<file path="src/rtl/fetch_pkg.sv">
// Shared definitions for the fetch/decode slice: state encoding, instruction fields,
// opcode constants and the default program image.
package fetch_pkg;

    typedef enum logic [2:0] {StIdle, StFetch, StDecode, StIssue, StHalted} state_t;

    localparam int unsigned InstrW  = 12;
    localparam int unsigned CtrlBit = 11;
    localparam int unsigned OpHi    = 10;
    localparam int unsigned OpLo    = 8;
    localparam int unsigned ImmHi   = 7;
    localparam int unsigned ImmLo   = 0;

    localparam logic [2:0] CtrlJmp  = 3'b000;
    localparam logic [2:0] CtrlHalt = 3'b001;

    localparam logic [2:0] RfLoad0 = 3'b000;
    localparam logic [2:0] RfLoad1 = 3'b001;
    localparam logic [2:0] RfMov10 = 3'b010;  // R1 <- R0
    localparam logic [2:0] RfMov01 = 3'b011;  // R0 <- R1
    localparam logic [2:0] RfOut0  = 3'b100;
    localparam logic [2:0] RfOut1  = 3'b101;
    localparam logic [2:0] RfNop   = 3'b111;

    typedef logic [InstrW-1:0] instr_t;

    function automatic instr_t mk_data(input logic [2:0] op, input logic [7:0] imm);
        return {1'b0, op, imm};
    endfunction

    function automatic instr_t mk_ctrl(input logic [2:0] op, input logic [7:0] imm);
        return {1'b1, op, imm};
    endfunction

    function automatic instr_t default_word(input int unsigned addr);
        case (addr)
            0:       return mk_data(RfLoad0, 8'h5A);
            1:       return mk_data(RfMov10, 8'h00);
            2:       return mk_data(RfOut1, 8'h00);
            default: return mk_ctrl(CtrlHalt, 8'h00);
        endcase
    endfunction

endpackage

</file>
<file path="src/rtl/fetch_rom.sv">
// Instruction store with a registered read port. Writable only when FETCH_PROG_LOAD_EN
// is defined; otherwise a constant image from fetch_pkg.
module fetch_rom
    import fetch_pkg::*;
#(
    parameter int unsigned ROM_DEPTH = 16,
    parameter int unsigned IW        = 12,
    parameter int unsigned AW        = $clog2(ROM_DEPTH)
) (
    input  logic          clock,
    input  logic          reset,
    input  logic          rd_en,
    input  logic [AW-1:0] rd_addr,
`ifdef FETCH_PROG_LOAD_EN
    input  logic          wr_en,
    input  logic [AW-1:0] wr_addr,
    input  logic [IW-1:0] wr_data,
`endif
    output logic [IW-1:0] rd_data
);

    logic [IW-1:0] rom_word;

`ifdef FETCH_PROG_LOAD_EN
    logic [ROM_DEPTH-1:0][IW-1:0] mem;

    // Storage powers up holding the default image and is never touched by reset.
    for (genvar i = 0; i < ROM_DEPTH; i++) begin : g_word
        logic [IW-1:0] word_q = IW'(default_word(i));

        always_ff @(posedge clock) begin
            if (wr_en && wr_addr == AW'(i)) begin
                word_q <= wr_data;
            end
        end

        assign mem[i] = word_q;
    end

    always_comb rom_word = mem[rd_addr];
`else
    always_comb rom_word = IW'(default_word(32'(rd_addr)));
`endif

    // The read register doubles as the instruction register, so it does reset.
    always_ff @(posedge clock or posedge reset) begin
        if (reset) begin
            rd_data <= '0;
        end else if (rd_en) begin
            rd_data <= rom_word;
        end
    end

endmodule

</file>
<file path="src/rtl/fetch_decode.sv">
// Fetch/decode/issue sequencer feeding a register file from fetch_rom.
// Define FETCH_PROG_LOAD_EN to add the prog_we/prog_addr/prog_data load port.
module fetch_decode
    import fetch_pkg::*;
#(
    parameter int unsigned ROM_DEPTH = 16,
    parameter int unsigned IW        = 12
) (
    input  logic                         clock,
    input  logic                         reset,
    input  logic                         ena,
    input  logic                         run,
    input  logic                         hold,
`ifdef FETCH_PROG_LOAD_EN
    input  logic                         prog_we,
    input  logic [$clog2(ROM_DEPTH)-1:0] prog_addr,
    input  logic [IW-1:0]                prog_data,
`endif
    output logic [2:0]                   reg_opcode,
    output logic [7:0]                   reg_data,
    output logic                         reg_ena,
    output logic [$clog2(ROM_DEPTH)-1:0] pc,
    output logic                         halted
);

    localparam int unsigned PW = $clog2(ROM_DEPTH);

    state_t        state_q, state_d;
    logic [PW-1:0] pc_q, pc_d, pc_inc;
    logic [2:0]    opcode_q, opcode_d;
    logic [7:0]    data_q, data_d;
    logic [IW-1:0] ir;
    logic          fetch_en;

    fetch_rom #(
        .ROM_DEPTH (ROM_DEPTH),
        .IW        (IW),
        .AW        (PW)
    ) u_rom (
        .clock   (clock),
        .reset   (reset),
        .rd_en   (fetch_en),
        .rd_addr (pc_q),
`ifdef FETCH_PROG_LOAD_EN
        .wr_en   (prog_we && ena && (state_q == StIdle || state_q == StHalted)),
        .wr_addr (prog_addr),
        .wr_data (prog_data),
`endif
        .rd_data (ir)
    );

    assign pc_inc = (pc_q == PW'(ROM_DEPTH - 1)) ? '0 : pc_q + PW'(1);

    always_ff @(posedge clock or posedge reset) begin
        if (reset) begin
            state_q  <= StIdle;
            pc_q     <= '0;
            opcode_q <= RfNop;
            data_q   <= '0;
        end else if (ena) begin
            state_q  <= state_d;
            pc_q     <= pc_d;
            opcode_q <= opcode_d;
            data_q   <= data_d;
        end
    end

    always_comb begin
        state_d  = state_q;
        pc_d     = pc_q;
        opcode_d = opcode_q;
        data_d   = data_q;
        unique case (state_q)
            StIdle, StHalted: begin
                if (run) begin
                    state_d = StFetch;
                    pc_d    = '0;
                end
            end
            StFetch: state_d = StDecode;
            StDecode: begin
                if (ir[CtrlBit]) begin
                    case (ir[OpHi:OpLo])
                        CtrlJmp: begin
                            pc_d    = ir[ImmLo +: PW];
                            state_d = StFetch;
                        end
                        CtrlHalt: state_d = StHalted;
                        default: begin
                            pc_d    = pc_inc;
                            state_d = StFetch;
                        end
                    endcase
                end else begin
                    opcode_d = ir[OpHi:OpLo];
                    data_d   = ir[ImmHi:ImmLo];
                    state_d  = StIssue;
                end
            end
            StIssue: begin
                if (!hold) begin
                    pc_d    = pc_inc;
                    state_d = StFetch;
                end
            end
            default: state_d = StIdle;
        endcase
    end

    always_comb begin
        fetch_en = (state_q == StFetch) && ena;
        reg_ena  = (state_q == StIssue) && !hold && ena;
        halted   = (state_q == StHalted);
    end

    assign pc         = pc_q;
    assign reg_opcode = opcode_q;
    assign reg_data   = data_q;

endmodule

</file>
<file path="config.mk">
export PLATFORM = asap7
export DESIGN_NAME = fetch_decode
export DESIGN_NICKNAME = d
export VERILOG_FILES = /design/src/rtl/fetch_pkg.sv /design/src/rtl/fetch_rom.sv /design/src/rtl/fetch_decode.sv
export SDC_FILE = /design/constraint.sdc
export NUM_CORES = 1
export LEC_CHECK = 0
export ABC_CLOCK_PERIOD_IN_PS = 238
export BUFFER_PORTS_ARGS = -buffer_cell BUFx2_ASAP7_75t_R
export CORE_MARGIN = 0.75
export CORE_UTILIZATION = 41
export CORNER = TC
export DETAILED_ROUTE_END_ITERATION = 6
export MAX_ROUTING_LAYER = M5
export PLACE_DENSITY_LB_ADDON = 0.25
export SYNTH_ARGS = -nofsm -noshare
export SYNTH_HDL_FRONTEND = slang
export SYNTH_SLANG_ARGS = --single-unit
</file>
<file path="constraint.sdc">
# times in ps, capacitances in fF
create_clock -name clock -period 238 [get_ports clock]
set_clock_uncertainty 20 [all_clocks]
set_input_delay 11.9 -clock clock [delete_from_list [all_inputs] [get_ports clock]]
set_output_delay 11.9 -clock clock [all_outputs]
set_load 5 [all_outputs]
</file>
==> results.md, run 1 <==
* Status: finished with violations
* Failing checks: setup timing
* HP Class: input pin to register
* Post-synthesis area per instance at 0.130 um2
* Largest net degree at the start of global routing at 11
* First drt pass iteration count at 2
* Post-synth ARST share at 100%
* Tmin final at 251 ps
* CP delay by family, top: simple AND/OR/NAND/NOR gates
* Yosys Warn Count at 1
* Final instance area at 19.7 um2
* Via density at 5.56
* Part of the power in the clock network at 9.1%
* Power Density at 29300 nW/um2
* CP max stage delay at 64 ps
* FF/Latch Area at 6.07 um2
* Dpl hpwl at 215 um
* Endpoints failing setup at 10
* Final wirelength at 270 um
* Starting DRT DRC Count at 7
* N_diodes at 0
* RSZ-0062 raised after global routing: yes
* Internal power at 330 uW
* Worst-Skew Late Latency at 44 ps
* CP Class: register to register
* Worst setup EP type: register
* Crit-path max FO at 10
* Nets at 170
* First-pass GRT wire length at 459 um
* Slew @ Worst Pin at 64.8 ps
* Routed Antenna Nets at 0
* Area of the multi-input gates at 6.65 um2
* Routability cong. at 0.540
* Core Region at 33.7 um2
* Filler instances at 210
* Synth cell types at 27
* GRT Overall Usage at 8.31%
* Cells after Synth at 113
* CP Cell Sequence: BUFx6f, NAND2x2, NOR2x1, OR3x1, BUFx6f, OR3x1, AO32x1
* Slew headroom at 79.8%
* Ys flop type: DFFASRHQNx1
* Clock net sink count at 16
* # rows at 21
* Longest Clk Path Bufs at 2
* Worst slack, placed at -12.9 ps
* Sw Pwr at 249 uW
* Final Max Slew Viols at 0
* Share of layout cells above drive strength 1 at 39.6%
* Die Span X at 7.48 um
* Total congestion overflow at 0
* CTS buffer count at 3
* Startpoint types: register
* Sw Share at 43.0%
* Mapped Area at 14.7 um2
* Worst EP arrival at 274 ps
* Fmax at 3990 MHz
* Final hold vios at 0
* CP required at 261 ps
* # IOs at 22
* Sequential group share of total power at 27.0%
* TritonCTS clock tree: done
* Maximum vdd drop at 6800 uV
* Final setup TNS at -82.0 ps
* Die ar. at 56.0 um2
* Routed len/inst at 1.31 um
* Maxcap violations at 0
* Post-route DRC violation count at 0
* Setup slack after layout at -12.8 ps
* H-tree levels at 1
* Area growth, synth to finish at 34.4%
* Leakage at 14.7 nW
* Die Y at 7.48 um
* Starting Density at 43.6%
* WP buf/inv at 2
* Logic pwr share at 63.9%
* Crit path max-delay cell type: DFFASRHQNx1
* Yosys reg bits at 16
* Fin crit share at 105%
* CTS clock-pin slew for the worst setup and hold paths at 29 ps
* Post-synthesis sequential area ratio at 41.3%
* Vias in the first global route at 1101
* Clk root buf: BUFx2
* Vias at 1145
* Buffers on Ports at 17
* Dpl cell area at 18.8 um2
per-layer routing:
layer  share of wire [%]  routed length [um]  GRT usage [%]  vias up
M7                     0                   0              -        -
M6                     0                   0              -        0
M5                   3.7                  10           2.49        0
M4                   5.2                  14           1.69       16
M3                    51                 138           13.4       52
M2                    39                 106           13.4      619
M1                     -                   -              -      458
path summary, 6_finish.rpt:
| path | from | to | slack (ps) | depth (start not counted) |
|---|---|---|---|---|
| setup / recovery | state_q[1]$_DFFE_PP0P_ | pc[2]$_DFFE_PP0P_ | -13 | 7 |
| hold / removal | ena | reg_opcode[1]$_DFFE_PP1P_ | 4 | 4 |
| setup reg to reg | state_q[1]$_DFFE_PP0P_ | pc[2]$_DFFE_PP0P_ | -13 | 7 |
| hold reg to reg | reg_opcode[1]$_DFFE_PP1P_ | reg_opcode[1]$_DFFE_PP1P_ | 37 | 1 |
| max in group asynchronous | reset | reg_data[4]$_DFFE_PP0P_ | 137 | 6 |
| min in group asynchronous | reset | reg_opcode[1]$_DFFE_PP1P_ | 7 | 5 |
registers in the layout (all words and copies together), names as in the netlist:
signal / count
pc: 4
reg_opcode: 3
reg_data: 1
state_q: 3
u_rom.rd_data: 5
per-stage QoR:
step | util [%] | hold slack [ps] | std cells | total power, mW
6_report | 58.6 | 4.37 | 206 | 0.579
5_1_grt | 58.6 | 4.68 | 206 | 0.602
4_1_cts | 58.5 | 4.06 | 206 | 0.580
3_5_place_dp | 55.7 | 18.0 | 196 | 0.519
3_3_place_gp | 55.7 | 16.2 | 196 | 0.517
2_1_floorplan | - | 4.89 | 131 | 0.433
placed cells by master, fill, tap and decap left out, drive strengths merged:
cell type  netlist  final
AO22             2      2
NOR3             1      1
BUF             12     45
AOI21            7      7
OA211            1      1
OR5              1      1
OA21             5      5
AO32             3      3
AND3             8      8
AND2             4      4
AND5             3      3
OR3              6      6
TIEHI            1     16
NOR2             5      5
OR2              1      1
TIELO            1      4
OAI21            1      1
AO21             6      6
AND4             6      6
DFFASRHQN       16     16
NAND2            3      3
INV             20     20
power by group through the flow:
stage | Clock, mW | Combinational (mW) | Sequential, mW
detailed placement | 0 | 0.360 | 0.159
finish | 0.0524 | 0.370 | 0.156
global placement | 0 | 0.359 | 0.158
CTS | 0.0531 | 0.371 | 0.156
floorplan | 0 | 0.274 | 0.159
global route | 0.0560 | 0.387 | 0.159
timing repair:
item                                    4_1_cts  5_1_grt
gates cloned                                  0        0
pin swaps                                    11        1
hold endpoints to repair                     13        0
hold buffers                                  5        0
resized for setup                             4        1
setup buffers                                 1        0
endpoints found under the setup margin       14       13
final cells by class:
| cell class | instances | area share (%) |
|---|---|---|
| inverters | 20 | 5.03 |
| flip-flops and latches | 16 | 30.7 |
| well taps | 42 | 6.21 |
| tie cells | 20 | 4.43 |
| multi-input cells | 63 | 33.7 |
| repair buffers | 41 | 17.9 |
| clock buffers | 4 | 2.00 |
tightest hold or removal path, stage by stage:
cell and delay [ps]:
BUFx2 13, BUFx2 25, AND3x1 28, AOI21x1 8
cell usage after synthesis (2+ instances only):
cell	instances	share of area, %
INVx1	17	5.1
DFFASRHQNx1	16	41
AND3x1	8	4.8
BUFx2	8	4.0
AOI21x1	7	5.6
AO21x1	6	3.6
OR3x1	6	3.6
AND4x1	5	3.5
NOR2x1	5	3.0
OA21x2	5	3.5
AND2x2	4	2.4
AND5x1	3	2.4
AO32x1	3	2.4
BUFx6f	3	3.0
INVx2	3	1.2
AO22x1	2	1.8
NAND2x1	2	1.2
logic make-up (layout without fill, tap and decap cells):
logic type             count (synthesis)  in the layout  synth area share [%]
AND/OR/NAND/NOR                       38             38                  25.9
buffers and inverters                 32             65                  13.8
AO/OA/AOI/OAI                         25             25                  18.4
flip-flops                            16             16                  41.3
other                                  2             20                 0.596
Power figures use the tool's default switching activity.
==> run 2, diff against run 1 <==
- ABC_CLOCK_PERIOD_IN_PS: 238 -> 310
- CORE_UTILIZATION: 41 -> 36
- clock period: 238 -> 310 ps (I/O delays scaled with it)
==> run 2 against run 1 <==
Against the previous run:
- the flow now finishes without violations
- sequential power shrank 15%
- flip-flop and latch count did not move
- global-route usage is 0.87 points lower
- fmax is 14% lower
- power fell by 33%
- critical path depth decreased by 2
- critical path type unchanged
- highest routed layer unchanged
==> results.md, run 2 (synthesis results as in run 1) <==
* Fmax at 3420 MHz (-14%)
* Share of layout cells above drive strength 1 at 29.7% (-10 points)
* Status: finished, final reports clean
* Core Region at 39.6 um2 (+17%)
* Worst EP arrival at 316 ps (+42 ps)
* RSZ-0062 raised after global routing: no
* Startpoint types: register
* CP Class: register to register
* Tmin final at 292 ps (+41.4 ps)
* N_diodes at 0 (unchanged)
* H-tree levels at 1 (unchanged)
* CTS clock-pin slew for the worst setup and hold paths at 30 ps (about the same)
* Die Y at 7.89 um (+5.4%)
* Die ar. at 62.2 um2 (+11%)
* Sequential group share of total power at 34.0% (+7.0 points)
* Post-CTS sizing at 0 (-4)
* CP delay by family, top: simple AND/OR/NAND/NOR gates
* Power Density at 22000 nW/um2 (-25%)
* TritonCTS clock tree: done
* First-pass GRT wire length at 434 um (-5.4%)
* Clock net sink count at 16 (unchanged)
* Worst-Skew Late Latency at 45 ps (about the same)
* Die Span X at 7.89 um (+5.4%)
* CTS Hold Buffers Added at 3 (-2)
* Part of the power in the clock network at 10.5% (+1.4 points)
* CTS buffer count at 3 (unchanged)
* Reg2Reg Setup Slack at 18 ps (+31 ps)
* Routed Antenna Nets at 0 (unchanged)
* Starting Density at 37.1% (-6.5 points)
* Dpl hpwl at 205 um (-4.5%)
* Routability cong. at 0.524 (-2.9%)
* Crit path max-delay cell type: DFFASRHQNx1
* Clk root buf: BUFx2
* Longest Clk Path Bufs at 2 (unchanged)
* M4 WL at 20 um (+43%)
* Final Max Slew Viols at 0 (unchanged)
* Most common cell after layout, fill and taps aside: BUFx2
* Nets at 151 (-11%)
* Worst slack, placed at 23.2 ps (+36.1 ps)
* Final wirelength at 262 um (-3.0%)
* Fin crit share at 94.3% (-11 points)
* GRT Overall Usage at 7.44% (-0.87 points)
* Most flops, register: u_rom.rd_data
* Sw Pwr at 178 uW (-28%)
* Setup slack after layout at 17.7 ps (+30.6 ps)
* Most frequent cells in the layout: BUFx2, INVx1, DFFASRHQNx1, TIEHIx1, AND3x1
* Slew @ Worst Pin at 157 ps (+92.4 ps)
* Total power at 390 uW (-33%)
* Worst setup EP type: register
* Routed len/inst at 1.37 um (+4.7%)
* Sw Share at 45.7% (+2.7 points)
* Endpoints failing setup at 0 (-10)
* Internal power at 211 uW (-36%)
* Crit-path max FO at 10 (unchanged)
* Total congestion overflow at 0 (unchanged)
* Final hold vios at 0 (unchanged)
* CP max stage delay at 94 ps (+30 ps)
* Vias in the first global route at 987 (-10%)
* Logic pwr share at 55.6% (-8.3 points)
* Largest net degree at the start of global routing at 17 (+6)
* Final setup TNS at 0 ps (+82.0 ps)
* Vias at 1072 (-6.4%)
* Post-route DRC violation count at 0 (unchanged)
* HP Class: input pin to register
* CP required at 334 ps (+73 ps)
* WP buf/inv at 1 (-1)
* # rows at 23 (+9.5%)
* First drt pass iteration count at 2 (unchanged)
* Starting DRT DRC Count at 7 (unchanged)
* Filler instances at 195 (-7.1%)
* Wire length on M2 at 105 um (-0.94%)
* # IOs at 22 (unchanged)
* WL M3 at 126 um (-8.7%)
* Max reg flops at 5 (unchanged)
* Area growth, synth to finish at 20.8%
* CP Cell Sequence: INVx2, AND4x1, OR3x1, NOR2x1, AO22x1
* Via density at 5.61 (+0.98%)
* Maximum vdd drop at 4260 uV (-37%)
* Maxcap violations at 0 (unchanged)
* Buffers on Ports at 17 (unchanged)
* Slew headroom at 50.9% (-29 points)
* # Post-CTS Setup Buffers at 0 (-1)
* Leakage at 11.3 nW (-23%)
[run 2: cell type report]
| cell class | count | area [um2] | area share (%) |
|---|---|---|---|
| multi-input combinational | 63 | 6.50 | 36.7 |
| sequential | 16 | 6.07 | 34.2 |
| tie | 20 | 0.875 | 4.93 |
| inverter | 20 | 0.919 | 5.18 |
| tap | 46 | 1.34 | 7.57 |
| clock buffer | 4 | 0.394 | 2.22 |
| timing repair buffer | 22 | 1.63 | 9.21 |
[run 2: worst reg2reg max path, stage by stage, from the launching register on]
cell,delay (ps)
DFFASRHQNx1,94
INVx2,27
AND4x1,34
OR3x1,46
NOR2x1,36
AO22x1,34
[run 2: layer usage]
metal	vias to the layer above	share of wire, %	GRT usage (%)
M5	0	3.1	1.85
M1	420	-	-
M2	589	40	12.3
M3	52	48	11.5
M6	0	0	-
M7	-	0	-
M4	11	7.6	2.03
[run 2: final timing paths]
| path | startpoint | end | cells past startpoint |
|---|---|---|---|
| max | state_q[0]$_DFFE_PP0P_ | pc[3]$_DFFE_PP0P_ | 5 |
| min | ena | reg_data[4]$_DFFE_PP0P_ | 4 |
| max reg2reg | state_q[0]$_DFFE_PP0P_ | pc[3]$_DFFE_PP0P_ | 5 |
| min reg2reg | reg_opcode[0]$_DFFE_PP1P_ | reg_opcode[0]$_DFFE_PP1P_ | 1 |
| max in group asynchronous | reset | reg_opcode[0]$_DFFE_PP1P_ | 4 |
| min in group asynchronous | reset | state_q[0]$_DFFE_PP0P_ | 4 |
[run 2: power by group through the flow]
stage	Clock [mW]	Combinational (mW)	Sequential, mW
5_1_grt	0.0435	0.227	0.136
3_3_place_gp	0	0.215	0.134
2_1_floorplan	0	0.205	0.122
3_5_place_dp	0	0.216	0.135
6_report	0.0408	0.216	0.132
4_1_cts	0.0414	0.217	0.133
[run 2: metrics by stage]
stage | instances | hold WS [ps] | util (%) | instance area, um2
floorplan | 131 | 8.49 | - | 15.5
global placement | 184 | 34.8 | 43.3 | 17.1
detailed placement | 184 | 35.1 | 43.3 | 17.1
CTS | 191 | 8.21 | 44.8 | 17.7
global route | 191 | 8.27 | 44.8 | 17.7
finish | 191 | 8.76 | 44.8 | 17.7
